### config.mk
export PLATFORM = ihp-sg13g2
export DESIGN_NAME = decode_scan_ctrl
export DESIGN_NICKNAME = d
export VERILOG_FILES = /design/src/rtl/decode_scan_ctrl.sv
export SDC_FILE = /design/constraint.sdc
export NUM_CORES = 1
export LEC_CHECK = 0
export BUFFER_PORTS_ARGS = -buffer_cell sg13g2_buf_4
export CORE_ASPECT_RATIO = 0.9
export CORE_MARGIN = 25
export CORE_UTILIZATION = 30
export DETAILED_ROUTE_END_ITERATION = 10
export GPL_ROUTABILITY_DRIVEN = 0
export GPL_TIMING_DRIVEN = 0
export PLACE_DENSITY = 0.51
export SYNTH_ARGS = -nofsm -noshare
export SYNTH_HDL_FRONTEND = slang
export SYNTH_SLANG_ARGS = --single-unit
### constraint.sdc
create_clock -name clk -period 2.6 [get_ports clk]
set_input_delay 0.52 -clock clk [delete_from_list [all_inputs] [get_ports clk]]
set_output_delay 0.52 -clock clk [all_outputs]
set_load 0.01 [all_outputs]
### src/rtl/decode_scan_ctrl.sv
// Slot sequencer for the 4->16 decoder tree: steps addr through the set bits of
// mask, blanking the decoders (enable=1) before each slot and showing it for DWELL cycles.
module decode_scan_ctrl #(
  parameter int DWELL = 4,
  parameter int BLANK = 2
) (
  input  logic        clk,
  input  logic        reset,
  input  logic        run,
  input  logic [15:0] mask,
  output logic [3:0]  addr,
  output logic        enable,
  output logic        frame_done,
  output logic        busy
);

  typedef enum logic [1:0] {
    S_IDLE,
    S_BLANK,
    S_SHOW
  } state_t;

  // Reload values for the shared down-counter; BLANK_LD is unused when BLANK is 0.
  localparam logic [15:0] BLANK_LD = (BLANK > 0) ? 16'(BLANK - 1) : 16'd0;
  localparam logic [15:0] DWELL_LD = 16'(DWELL - 1);
  localparam bit          NO_BLANK = (BLANK == 0);

  state_t      state_q, state_d;
  logic [15:0] cnt_q, cnt_d;
  logic [3:0]  addr_q, addr_d;
  logic        enable_q, enable_d;
  logic        frame_done_q, frame_done_d;
  logic        busy_q, busy_d;

  logic [31:0] mask_dbl;
  logic [4:0]  rot_shift;
  logic [15:0] mask_rot;
  logic [3:0]  first_addr;
  logic [3:0]  next_addr;
  logic        next_wraps;

  function automatic logic [3:0] lowest_set(input logic [15:0] v);
    lowest_set = 4'd0;
    for (int i = 15; i >= 0; i--) begin
      if (v[i]) lowest_set = 4'(i);
    end
  endfunction

  // Rotating the doubled mask puts slot addr+1 at bit 0, so the lowest set bit
  // of the rotated word is the distance to the next participating slot.
  always_comb begin
    mask_dbl   = {mask, mask};
    rot_shift  = {1'b0, addr_q} + 5'd1;
    mask_rot   = 16'(mask_dbl >> rot_shift);
    first_addr = lowest_set(mask);
    next_addr  = addr_q + 4'd1 + lowest_set(mask_rot);
    next_wraps = (next_addr <= addr_q);
  end

  always_comb begin
    state_d      = state_q;
    cnt_d        = cnt_q;
    addr_d       = addr_q;
    frame_done_d = 1'b0;

    case (state_q)
      S_IDLE: begin
        if (run && (mask != 16'd0)) begin
          addr_d = first_addr;
          if (NO_BLANK) begin
            state_d = S_SHOW;
            cnt_d   = DWELL_LD;
          end else begin
            state_d = S_BLANK;
            cnt_d   = BLANK_LD;
          end
        end
      end

      S_BLANK: begin
        if (cnt_q == 16'd0) begin
          state_d = S_SHOW;
          cnt_d   = DWELL_LD;
        end else begin
          cnt_d = cnt_q - 16'd1;
        end
      end

      S_SHOW: begin
        if (cnt_q == 16'd0) begin
          if (!run || (mask == 16'd0)) begin
            state_d = S_IDLE;
            cnt_d   = 16'd0;
          end else begin
            addr_d       = next_addr;
            frame_done_d = next_wraps;
            if (NO_BLANK) begin
              state_d = S_SHOW;
              cnt_d   = DWELL_LD;
            end else begin
              state_d = S_BLANK;
              cnt_d   = BLANK_LD;
            end
          end
        end else begin
          cnt_d = cnt_q - 16'd1;
        end
      end

      default: begin
        state_d = S_IDLE;
        cnt_d   = 16'd0;
      end
    endcase

    // Outputs are registered from the next state so they line up with it.
    enable_d = (state_d != S_SHOW);
    busy_d   = (state_d != S_IDLE);
  end

  always_ff @(posedge clk or posedge reset) begin
    if (reset) begin
      state_q      <= S_IDLE;
      cnt_q        <= 16'd0;
      addr_q       <= 4'd0;
      enable_q     <= 1'b1;
      frame_done_q <= 1'b0;
      busy_q       <= 1'b0;
    end else begin
      state_q      <= state_d;
      cnt_q        <= cnt_d;
      addr_q       <= addr_d;
      enable_q     <= enable_d;
      frame_done_q <= frame_done_d;
      busy_q       <= busy_d;
    end
  end

  assign addr       = addr_q;
  assign enable     = enable_q;
  assign frame_done = frame_done_q;
  assign busy       = busy_q;

endmodule

==> results.sh, run 1 <==
export IMPL_run_status="finished, final reports clean"
export IMPL_netlist_area_sq_mm=0.00574
export IMPL_first_pass_grt_wire_length_um=21100
export IMPL_avgSynthCellArea_sq_um=14.9
export IMPL_postSynthNetCount=403
export IMPL_ctsHtreeMaxLevel=2
export IMPL_synth_area_mux_share_pct=26.5
export IMPL_die_height_um=181
export IMPL_wl_per_cell_um=29.7
export IMPL_most_common_cell_after_layout_fill_and_taps_aside="sg13g2_buf_1"
export IMPL_finalCoreUtilization_pct=34.1
export IMPL_clock_sink_count=25
export IMPL_yosys_warnings=1
export IMPL_timing_final_crit_period_ns=2.46
export IMPL_post_layout_total_power_w=0.00292
export IMPL_cts_root_buf="sg13g2_buf_8"
export IMPL_tightest_slew_ns=0.311
export IMPL_metal2Wirelength_um=7040
export IMPL_antenna_violations_before_repair=0
export IMPL_wirelength_um=13200
export IMPL_power_share_clock_pct=8.4
export IMPL_cts_tree="done"
export IMPL_route_metal3_wl_um=5710
export IMPL_insertedDiodeCount=0
export IMPL_vias_per_cell=6.83
export IMPL_timing_reg2reg_worst_path_depth=14
export IMPL_net_switching_power_w=0.00107
export IMPL_drv_max_cap_violation_count=0
export IMPL_power_ir_vdd_worst_v=0.00709
export IMPL_drive_above_1_share_pct=13.7
export IMPL_hold_fix_buffer_count_after_cts=0
export IMPL_simple_gate_fraction_of_synth_area_pct=24.2
export IMPL_final_nets=462
export IMPL_combinational_family_with_the_most_area_after_synthesis="multiplexers"
export IMPL_cts_max_path_buffers=2
export IMPL_starting_density_of_the_core_pct=30.8
export IMPL_area_growth_syn_to_layout_pct=10.8
export IMPL_worst_clock_skew_ns=0.00172
export IMPL_sw_frac_of_total_pct=36.8
export IMPL_insertion_delay_ns=0.14
export IMPL_synthXorXnorAreaFrac_pct=4.05
export IMPL_leakagePower_nw=793
export IMPL_worst_path_clk_slew_ns=0.03
export IMPL_floorplan_tapcells=0
export IMPL_drtAntennaViolNets=0
export IMPL_initial_drc_count=113
export IMPL_drt_pass1_iterations=4
export IMPL_grt_setup_unrepaired="no"
export IMPL_startpoint_type="input port"
export IMPL_most_common_layout_cells="sg13g2_buf_1, sg13g2_nor2_1, sg13g2_o21ai_1"
export IMPL_route_metal4_wl_um=435
export IMPL_timing_max_transition_violations_final=0
export IMPL_synth_compound_area_share_pct=13.6
export IMPL_timing_critical_path_fanout_max=8
export IMPL_relSlewSlack_pct=87.6
export IMPL_grt_start_max_net_pins=9
export IMPL_critical_path_arrival_ns=2.48
export IMPL_power_report_internal_total_w=0.00184
export IMPL_detailedPlacementHpwl_um=10600
export IMPL_layout_worst_path_cycle_share_pct=94.6
export IMPL_cp_end_kind="register"
export IMPL_global_route_usage_total_pct=4.97
export IMPL_dr_total_vias=3034
export IMPL_horizontal_extent_of_the_die_um=196
export IMPL_fanout_violations=0
export IMPL_die_area_sq_mm=0.0355
export IMPL_timing_worst_setup_path_type="in2reg"
export IMPL_top_level_port_count=26
export IMPL_synth_seq_area_share_pct=21.3
export IMPL_power_sequential_fraction_pct=26.7
export IMPL_fin_cells=444
export IMPL_port_buffers=12
export IMPL_grt_pass1_vias=3155
export IMPL_syn_instance_count=384
export IMPL_cts_inserted_buffers=5
export IMPL_hold_viol=0
export IMPL_pwr_density_cell_mw_per_mm2=459
export IMPL_placement_rows=34
export IMPL_drc=0
export IMPL_grt_remaining_overflow=0
export IMPL_crit_required_ns=2.62
export IMPL_clock_fmax_mhz=407
export IMPL_setup_viol_count_final=0
export IMPL_min_delay_path_class="reg2reg"
export IMPL_core_area_sq_mm=0.0186
export IMPL_placedCellCount=428
export IMPL_hold_path_cell_count=1
export IMPL_share_comb_of_total_power_pct=64.9
export IMPL_postSynthRegisterBits=25
export IMPL_unique_masters_post_synth=35
state kept, by name, summed over array words and instances, names as in the netlist:
signal      count
cnt_q          16
enable          1
state_q         2
busy            1
addr            4
frame_done      1
cell type report:
cell class | instances | area, sq um
buffer | 39 | 490
clock buffer | 5 | 118
clock inverter | 3 | 16.3
fill | 1264 | 12300
inverter | 18 | 103
multi-input combinational | 302 | 3920
sequential | 25 | 1220
timing repair buffer | 52 | 486
kinds of logic after synthesis:
| kind of cell | count (synthesis) |
|---|---|
| compound gates | 79 |
| xor+xnor | 16 |
| buf+inv | 57 |
| flops | 25 |
| mux | 52 |
| simple gates | 155 |
per-layer routing:
layer,vias to the layer above,track usage [%],share of wire [%]
Metal2,1401,12.6,53
Metal4,0,0.0739,3.3
Metal5,-,0,0
Metal3,82,7.78,43
Metal1,1551,-,-
power groups by stage:
stage	logic [W]	registers, W	clock network [W]
2_1_floorplan	0.00146	0.000772	0
3_3_place_gp	0.00179	0.000780	0
3_5_place_dp	0.00185	0.000783	0
4_1_cts	0.00186	0.000780	0.000252
5_1_grt	0.00207	0.000792	0.000268
6_report	0.00190	0.000778	0.000246
repair_timing:
action,in CTS,in global routing
setup buffers,0,8
setup endpoints to repair,4,6
pin swaps,0,4
resized for setup,2,6
through the flow:
step / TNS (ns) / area, sq um / setup slack (ns) / hold WS (ns)
detailed placement: -0.486 / 6150 / -0.208 / 0.285
CTS: 0 / 6280 / 0.0540 / 0.295
global route: 0 / 6360 / 0.00420 / 0.312
finish: 0 / 6360 / 0.141 / 0.291
global placement: 0 / 5910 / 0.121 / 0.278
floorplan: 0 / 5740 / 0.449 / 0.266
Yosys cell counts, drive strengths merged:
library cell	count	share of area, %
a21o	7	1.5
a21oi	32	5.2
a221oi	3	0.76
a22oi	5	0.95
and2	8	1.3
and3	2	0.44
and4	1	0.25
buf	39	8.5
dfrbpq	25	21
inv	18	1.8
mux2	23	7.3
mux4	29	19
nand2	20	2.5
nand2b	12	2.0
nand3	4	0.63
nand3b	1	0.22
nand4	4	0.76
nor2	41	5.2
nor2b	19	3.0
nor3	20	3.2
nor4	8	1.5
o21ai	32	5.1
or2	5	0.79
or3	5	1.1
or4	5	1.3
xnor2	14	3.5
xor2	2	0.51
final timing paths:
path	to	from	slack (ns)
min reg2reg	cnt_q[15]$_DFFE_PP0P_	cnt_q[15]$_DFFE_PP0P_	0.29
max reg2reg	addr[3]$_DFFE_PP0P_	addr[2]$_DFFE_PP0P_	0.18
max	addr[3]$_DFFE_PP0P_	mask[9]	0.14
max in group asynchronous	cnt_q[0]$_DFFE_PP0P_	reset	1.57
min in group asynchronous	state_q[1]$_DFF_PP0_	reset	0.73
min	cnt_q[15]$_DFFE_PP0P_	cnt_q[15]$_DFFE_PP0P_	0.29
critical path, cell delays in order:
cell            delay [ns]
sg13g2_buf_4          0.06
sg13g2_buf_2          0.08
sg13g2_buf_1          0.16
sg13g2_mux4_1         0.28
sg13g2_or2_1          0.13
sg13g2_a21oi_1        0.12
sg13g2_nor2b_1        0.17
sg13g2_a21oi_1        0.06
sg13g2_o21ai_1        0.16
sg13g2_a21oi_1        0.10
sg13g2_a21o_1         0.17
sg13g2_nor2_2         0.11
sg13g2_mux2_1         0.18
sg13g2_or4_1          0.19
No activity file was read; power rests on OpenSTA's default activity.
==> inputs of run 2 (changes only) <==
CORE_UTILIZATION = 42   (was 30)
PLACE_DENSITY = 0.65   (was 0.51)
SKIP_LAST_GASP = 1   (was default)
==> results.sh, run 2 (synthesis results as in run 1) <==
export IMPL_slowest_delay_ns=0.28
export IMPL_most_common_cell_after_layout_fill_and_taps_aside="sg13g2_nor2_1"
export IMPL_drive_above_1_share_pct=14.1
export IMPL_first_pass_grt_wire_length_um=19900
export IMPL_timing_critical_path_fanout_max=8
export IMPL_startpoint_type="input port"
export IMPL_layout_worst_path_cycle_share_pct=93.8
export IMPL_placedCellCount=428
export IMPL_power_ir_vdd_worst_v=0.00548
export IMPL_place_area_sq_mm=0.00615
export IMPL_insertion_delay_ns=0.19
export IMPL_relSlewSlack_pct=88.4
export IMPL_grt_pass1_vias=3132
export IMPL_run_status="finished, final reports clean"
export IMPL_post_route_cell_area_sq_mm=0.00632
export IMPL_tightest_slew_ns=0.290
export IMPL_leakagePower_nw=444
export IMPL_pwr_density_cell_mw_per_mm2=448
export IMPL_timing_worst_setup_path_type="in2reg"
export IMPL_regMostFlops="cnt_q"
export IMPL_crit_path_top_delay_cell="sg13g2_mux4_1"
export IMPL_grt_setup_unrepaired="no"
export IMPL_area_growth_syn_to_layout_pct=10.1
export IMPL_clock_fmax_mhz=410
export IMPL_drc=0
export IMPL_initial_drc_count=262
export IMPL_insertedDiodeCount=0
export IMPL_grt_start_max_net_pins=9
export IMPL_port_buffers=12
export IMPL_filler_cell_count=787
export IMPL_total_area_of_multi_input_combinational_cells_sq_mm=0.00392
export IMPL_setup_viol_count_final=0
export IMPL_post_layout_total_power_w=0.00283
export IMPL_ctsHtreeMaxLevel=2
export IMPL_placement_rows=28
export IMPL_wl_per_cell_um=28.2
export IMPL_die_height_um=161
export IMPL_crit_chain="buf_2, buf_1, mux2_1, mux4_1, nand2_1, nand4_1, or4_1, a21oi_2, inv_2, a22oi_1, nor2_2, buf_1, and3_1, or4_1"
export IMPL_drv_max_cap_violation_count=0
export IMPL_wirelength_um=12400
export IMPL_antenna_violations_before_repair=0
export IMPL_critical_path_arrival_ns=2.51
export IMPL_sequential_cell_area_sq_mm=0.00122
export IMPL_hold_fix_buffer_count_after_cts=0
export IMPL_cts_max_path_buffers=2
export IMPL_clock_sink_count=25
export IMPL_final_nets=459
export IMPL_die_area_sq_mm=0.0279
export IMPL_cts_tree="done"
export IMPL_cts_inserted_buffers=5
export IMPL_cp_end_kind="register"
export IMPL_dr_total_vias=3071
export IMPL_number_of_flip_flops_in_the_largest_register=16
export IMPL_starting_density_of_the_core_pct=44.3
export IMPL_horizontal_extent_of_the_die_um=173
export IMPL_drt_pass1_iterations=4
export IMPL_floorplan_tapcells=0
export IMPL_top_level_port_count=26
export IMPL_worst_path_clk_slew_ns=0.05
export IMPL_hold_viol=0
export IMPL_detailedPlacementHpwl_um=10000
export IMPL_most_common_layout_cells="sg13g2_nor2_1, sg13g2_buf_1, sg13g2_o21ai_1"
export IMPL_worst_clock_skew_ns=0.00243
export IMPL_global_route_usage_total_pct=5.93
export IMPL_hold_ws_ns=0.293
export IMPL_min_delay_path_class="reg2reg"
export IMPL_crit_required_ns=2.67
export IMPL_fin_cells=441
export IMPL_finalSetupTns_ns=0
export IMPL_cts_root_buf="sg13g2_buf_4"
export IMPL_vias_per_cell=6.96
export IMPL_timing_max_transition_violations_final=0
export IMPL_core_area_sq_mm=0.0130
export IMPL_timing_final_crit_period_ns=2.44
export IMPL_grt_remaining_overflow=0
export IMPL_drtAntennaViolNets=0
export IMPL_fanout_violations=0
run 2: cell types whose count changed in the layout (fill, tap and decap cells not counted):
cell / before / now
sg13g2_buf_8: 9 / 5
sg13g2_buf_1: 43 / 38
sg13g2_mux2_2: 1 / 0
sg13g2_mux2_1: 22 / 23
sg13g2_buf_4: 18 / 24
run 2: final cells by class:
class | count | share of cell area, %
timing repair buffer | 49 | 7.73
clock inverter | 3 | 0.259
inverter | 18 | 1.64
clock buffer | 5 | 1.15
multi-input combinational | 302 | 62.1
sequential | 25 | 19.4
buffer | 39 | 7.76
run 2: final timing paths:
kind | start | end | slack, ns | depth (start not counted)
worst max-delay path | mask[14] | addr[3]$_DFFE_PP0P_ | 0.16 | 14
worst min-delay path | cnt_q[15]$_DFFE_PP0P_ | cnt_q[15]$_DFFE_PP0P_ | 0.29 | 1
worst max register to register | addr[3]$_DFFE_PP0P_ | addr[3]$_DFFE_PP0P_ | 0.17 | 15
worst min register to register | cnt_q[15]$_DFFE_PP0P_ | cnt_q[15]$_DFFE_PP0P_ | 0.29 | 1
max in group asynchronous | reset | cnt_q[3]$_DFFE_PP0P_ | 1.63 | 4
min in group asynchronous | reset | state_q[0]$_DFF_PP0_ | 0.67 | 3
run 2: metal layers:
layer | wire, um | GRT usage [%] | vias to the layer above
Metal5 | 0 | 0 | -
Metal4 | 611 | 0.0796 | 0
Metal3 | 5720 | 9.80 | 113
Metal2 | 6120 | 14.4 | 1424
Metal1 | - | - | 1534
run 2: stage by stage:
step	setup slack, ns	util (%)
global placement	0.156	45.6
detailed placement	-0.371	47.4
floorplan	0.449	-
CTS	0.0672	48.3
global route	0.0136	48.8
finish	0.160	48.8
run 2: report_power, final:
| part | total, W | switching (W) | internal, W |
|---|---|---|---|
| Sequential | 0.000774 | 0.0000681 | 0.000705 |
| Combinational | 0.00190 | 0.000907 | 0.000992 |
| Clock | 0.000158 | 0.0000830 | 0.0000745 |
| Total | 0.00283 | 0.00106 | 0.00177 |
run 2: critical path: cells and delay by family:
family                 cells  cell delay [ns]
buffers and inverters      4             0.37
multiplexers               2             0.52
AND/OR/NAND/NOR            6             0.80
AO/OA/AOI/OAI              2             0.30
run 2: what timing repair did:
item                       4_1_cts  5_1_grt
setup endpoints to repair        4        2
pin swaps                        1        3
setup buffers                    1        4
gates resized for setup          5        7
==> inputs of run 3 (changes only) <==
CORE_ASPECT_RATIO = default   (was 0.9)
CORE_UTILIZATION = 60   (was 42)
PLACE_DENSITY = 0.85   (was 0.65)
==> results.sh, run 3 (synthesis results as in run 1) <==
export IMPL_run_status="finished, final reports clean"
export IMPL_timing_worst_setup_path_type="reg2reg"
export IMPL_fanout_violations=0
export IMPL_setup_viol_count_final=0
export IMPL_pwr_density_cell_mw_per_mm2=454
export IMPL_wirelength_um=12600
export IMPL_timing_max_transition_violations_final=0
export IMPL_relSlewSlack_pct=86.9
export IMPL_hold_path_cell_count=1
export IMPL_initial_drc_count=385
export IMPL_worst_path_clk_slew_ns=0.05
export IMPL_grt_setup_unrepaired="no"
export IMPL_port_buffers=12
export IMPL_filler_cell_count=423
export IMPL_die_height_um=148
export IMPL_first_pass_grt_wire_length_um=19600
export IMPL_hold_path_startpoint="cnt_q[15]$_DFFE_PP0P_"
export IMPL_min_delay_path_class="reg2reg"
export IMPL_placement_rows=25
export IMPL_hold_fix_buffer_count_after_cts=0
export IMPL_timing_final_crit_period_ns=2.47
export IMPL_top_level_port_count=26
export IMPL_drtAntennaViolNets=0
export IMPL_cts_tree="done"
export IMPL_clock_fmax_mhz=405
export IMPL_crit_reg2reg_launch="addr[2]$_DFFE_PP0P_"
export IMPL_total_area_of_multi_input_combinational_cells_sq_mm=0.00392
export IMPL_regMostFlops="cnt_q"
export IMPL_most_common_cell_after_layout_fill_and_taps_aside="sg13g2_buf_1"
export IMPL_drv_max_cap_violation_count=0
export IMPL_timing_reg2reg_worst_path_depth=14
export IMPL_grt_start_max_net_pins=9
export IMPL_hold_ws_ns=0.291
export IMPL_final_nets=462
export IMPL_leakagePower_nw=220
export IMPL_critical_path_arrival_ns=2.55
export IMPL_power_share_clock_pct=5.6
export IMPL_detailedPlacementHpwl_um=9830
export IMPL_cts_root_buf="sg13g2_buf_4"
export IMPL_timing_rr_end="addr[3]$_DFFE_PP0P_"
export IMPL_power_ir_vdd_worst_v=0.00376
export IMPL_net_switching_power_w=0.00109
export IMPL_power_sequential_fraction_pct=27.1
export IMPL_worst_r2r_setup_slack_ns=0.13
export IMPL_startpoint_type="register"
export IMPL_drc=0
export IMPL_wl_per_cell_um=28.3
export IMPL_horizontal_extent_of_the_die_um=148
export IMPL_vias_per_cell=7.28
export IMPL_worst_clock_skew_ns=0.00448
export IMPL_crit_required_ns=2.68
export IMPL_floorplan_tapcells=0
export IMPL_insertedDiodeCount=0
export IMPL_ctsHtreeMaxLevel=2
export IMPL_cts_inserted_buffers=5
export IMPL_area_growth_syn_to_layout_pct=10.2
export IMPL_global_route_usage_total_pct=7.54
export IMPL_drt_pass1_iterations=4
export IMPL_tightest_slew_ns=0.328
export IMPL_timing_critical_path_fanout_max=8
export IMPL_most_common_layout_cells="sg13g2_buf_1, sg13g2_nor2_1, sg13g2_o21ai_1"
export IMPL_layout_worst_path_cycle_share_pct=95.1
export IMPL_clock_sink_count=25
export IMPL_sw_frac_of_total_pct=38.0
export IMPL_dr_total_vias=3233
export IMPL_sequential_cell_area_sq_mm=0.00122
export IMPL_antenna_violations_before_repair=0
export IMPL_hold_viol=0
export IMPL_die_area_sq_mm=0.0218
export IMPL_cts_max_path_buffers=2
export IMPL_insertion_delay_ns=0.19
export IMPL_route_metal3_wl_um=5450
export IMPL_grt_remaining_overflow=0
export IMPL_share_comb_of_total_power_pct=67.3
export IMPL_core_area_sq_mm=0.00916
export IMPL_cp_end_kind="register"
export IMPL_drive_above_1_share_pct=13.7
export IMPL_whs_endpoint="cnt_q[15]$_DFFE_PP0P_"
export IMPL_number_of_flip_flops_in_the_largest_register=16
export IMPL_power_report_internal_total_w=0.00178
export IMPL_grt_pass1_vias=3059
export IMPL_metal2Wirelength_um=6110
export IMPL_post_layout_total_power_w=0.00287
export IMPL_route_metal4_wl_um=987
export IMPL_starting_density_of_the_core_pct=62.6
run 3: cell count changes in the layout (fill, tap and decap cells not counted), sizes merged:
cell / delta
buf: +3
run 3: worst max path at each step:
stage | endpoint | cells after the start | slack, ns | from
2_1_floorplan | addr[3]$_DFFE_PP0P_ | 12 | 0.45 | mask[6]
3_3_place_gp | addr[3]$_DFFE_PP0P_ | 13 | 0.21 | mask[9]
3_5_place_dp | addr[3]$_DFFE_PP0P_ | 16 | -0.27 | addr[1]$_DFFE_PP0P_
4_1_cts | addr[3]$_DFFE_PP0P_ | 16 | 0.02 | addr[1]$_DFFE_PP0P_
5_1_grt | addr[3]$_DFFE_PP0P_ | 14 | 0.01 | addr[3]$_DFFE_PP0P_
6_report | addr[3]$_DFFE_PP0P_ | 14 | 0.13 | addr[2]$_DFFE_PP0P_
run 3: critical path: stages (launching register included):
cell	delay (ns)
sg13g2_dfrbpq_1	0.19
sg13g2_buf_2	0.14
sg13g2_inv_2	0.05
sg13g2_buf_1	0.26
sg13g2_buf_2	0.17
sg13g2_buf_1	0.20
sg13g2_mux4_1	0.28
sg13g2_a21oi_1	0.16
sg13g2_nand3_1	0.10
sg13g2_a21oi_1	0.10
sg13g2_o21ai_1	0.07
sg13g2_a22oi_1	0.18
sg13g2_nor2_2	0.10
sg13g2_mux2_1	0.14
sg13g2_or4_1	0.20
run 3: power by group through the flow:
stage / logic [W] / clock network [W] / registers (W)
2_1_floorplan: 0.00146 / 0 / 0.000772
3_3_place_gp: 0.00173 / 0 / 0.000779
3_5_place_dp: 0.00183 / 0 / 0.000784
4_1_cts: 0.00184 / 0.000162 / 0.000778
5_1_grt: 0.00207 / 0.000175 / 0.000791
6_report: 0.00193 / 0.000161 / 0.000777
run 3: layer usage:
metal   GRT usage (%)  vias up  part of all wire [%]
Metal5              0        -                     0
Metal2           19.4     1506                    49
Metal4          0.275        0                   7.9
Metal3           11.5      183                    43
Metal1              -     1544                     -
run 3: stage by stage:
stage	TNS [ns]	std cells	cell area [sq um]	setup slack, ns	util, %
global route	0	444	6330	0.00962	69.0
CTS	0	436	6250	0.0217	68.2
global placement	0	396	5910	0.207	64.5
finish	0	444	6330	0.129	69.0
detailed placement	-0.708	428	6150	-0.268	67.1
floorplan	0	384	5740	0.449	-
run 3: final cells by class:
| type | count | area share [%] |
|---|---|---|
| buffer | 39 | 7.74 |
| inverter | 18 | 1.63 |
| timing repair buffer | 52 | 7.83 |
| multi-input combinational | 302 | 62.0 |
| clock buffer | 5 | 1.15 |
| clock inverter | 3 | 0.258 |
| sequential | 25 | 19.4 |
run 3: repair_timing:
| item | CTS | global route |
|---|---|---|
| endpoints found under the setup margin | 4 | 4 |
| hold endpoints to repair | 0 | 0 |
| resized for setup | 4 | 5 |
| setup buffers | 0 | 8 |
| pin swaps | 1 | 6 |
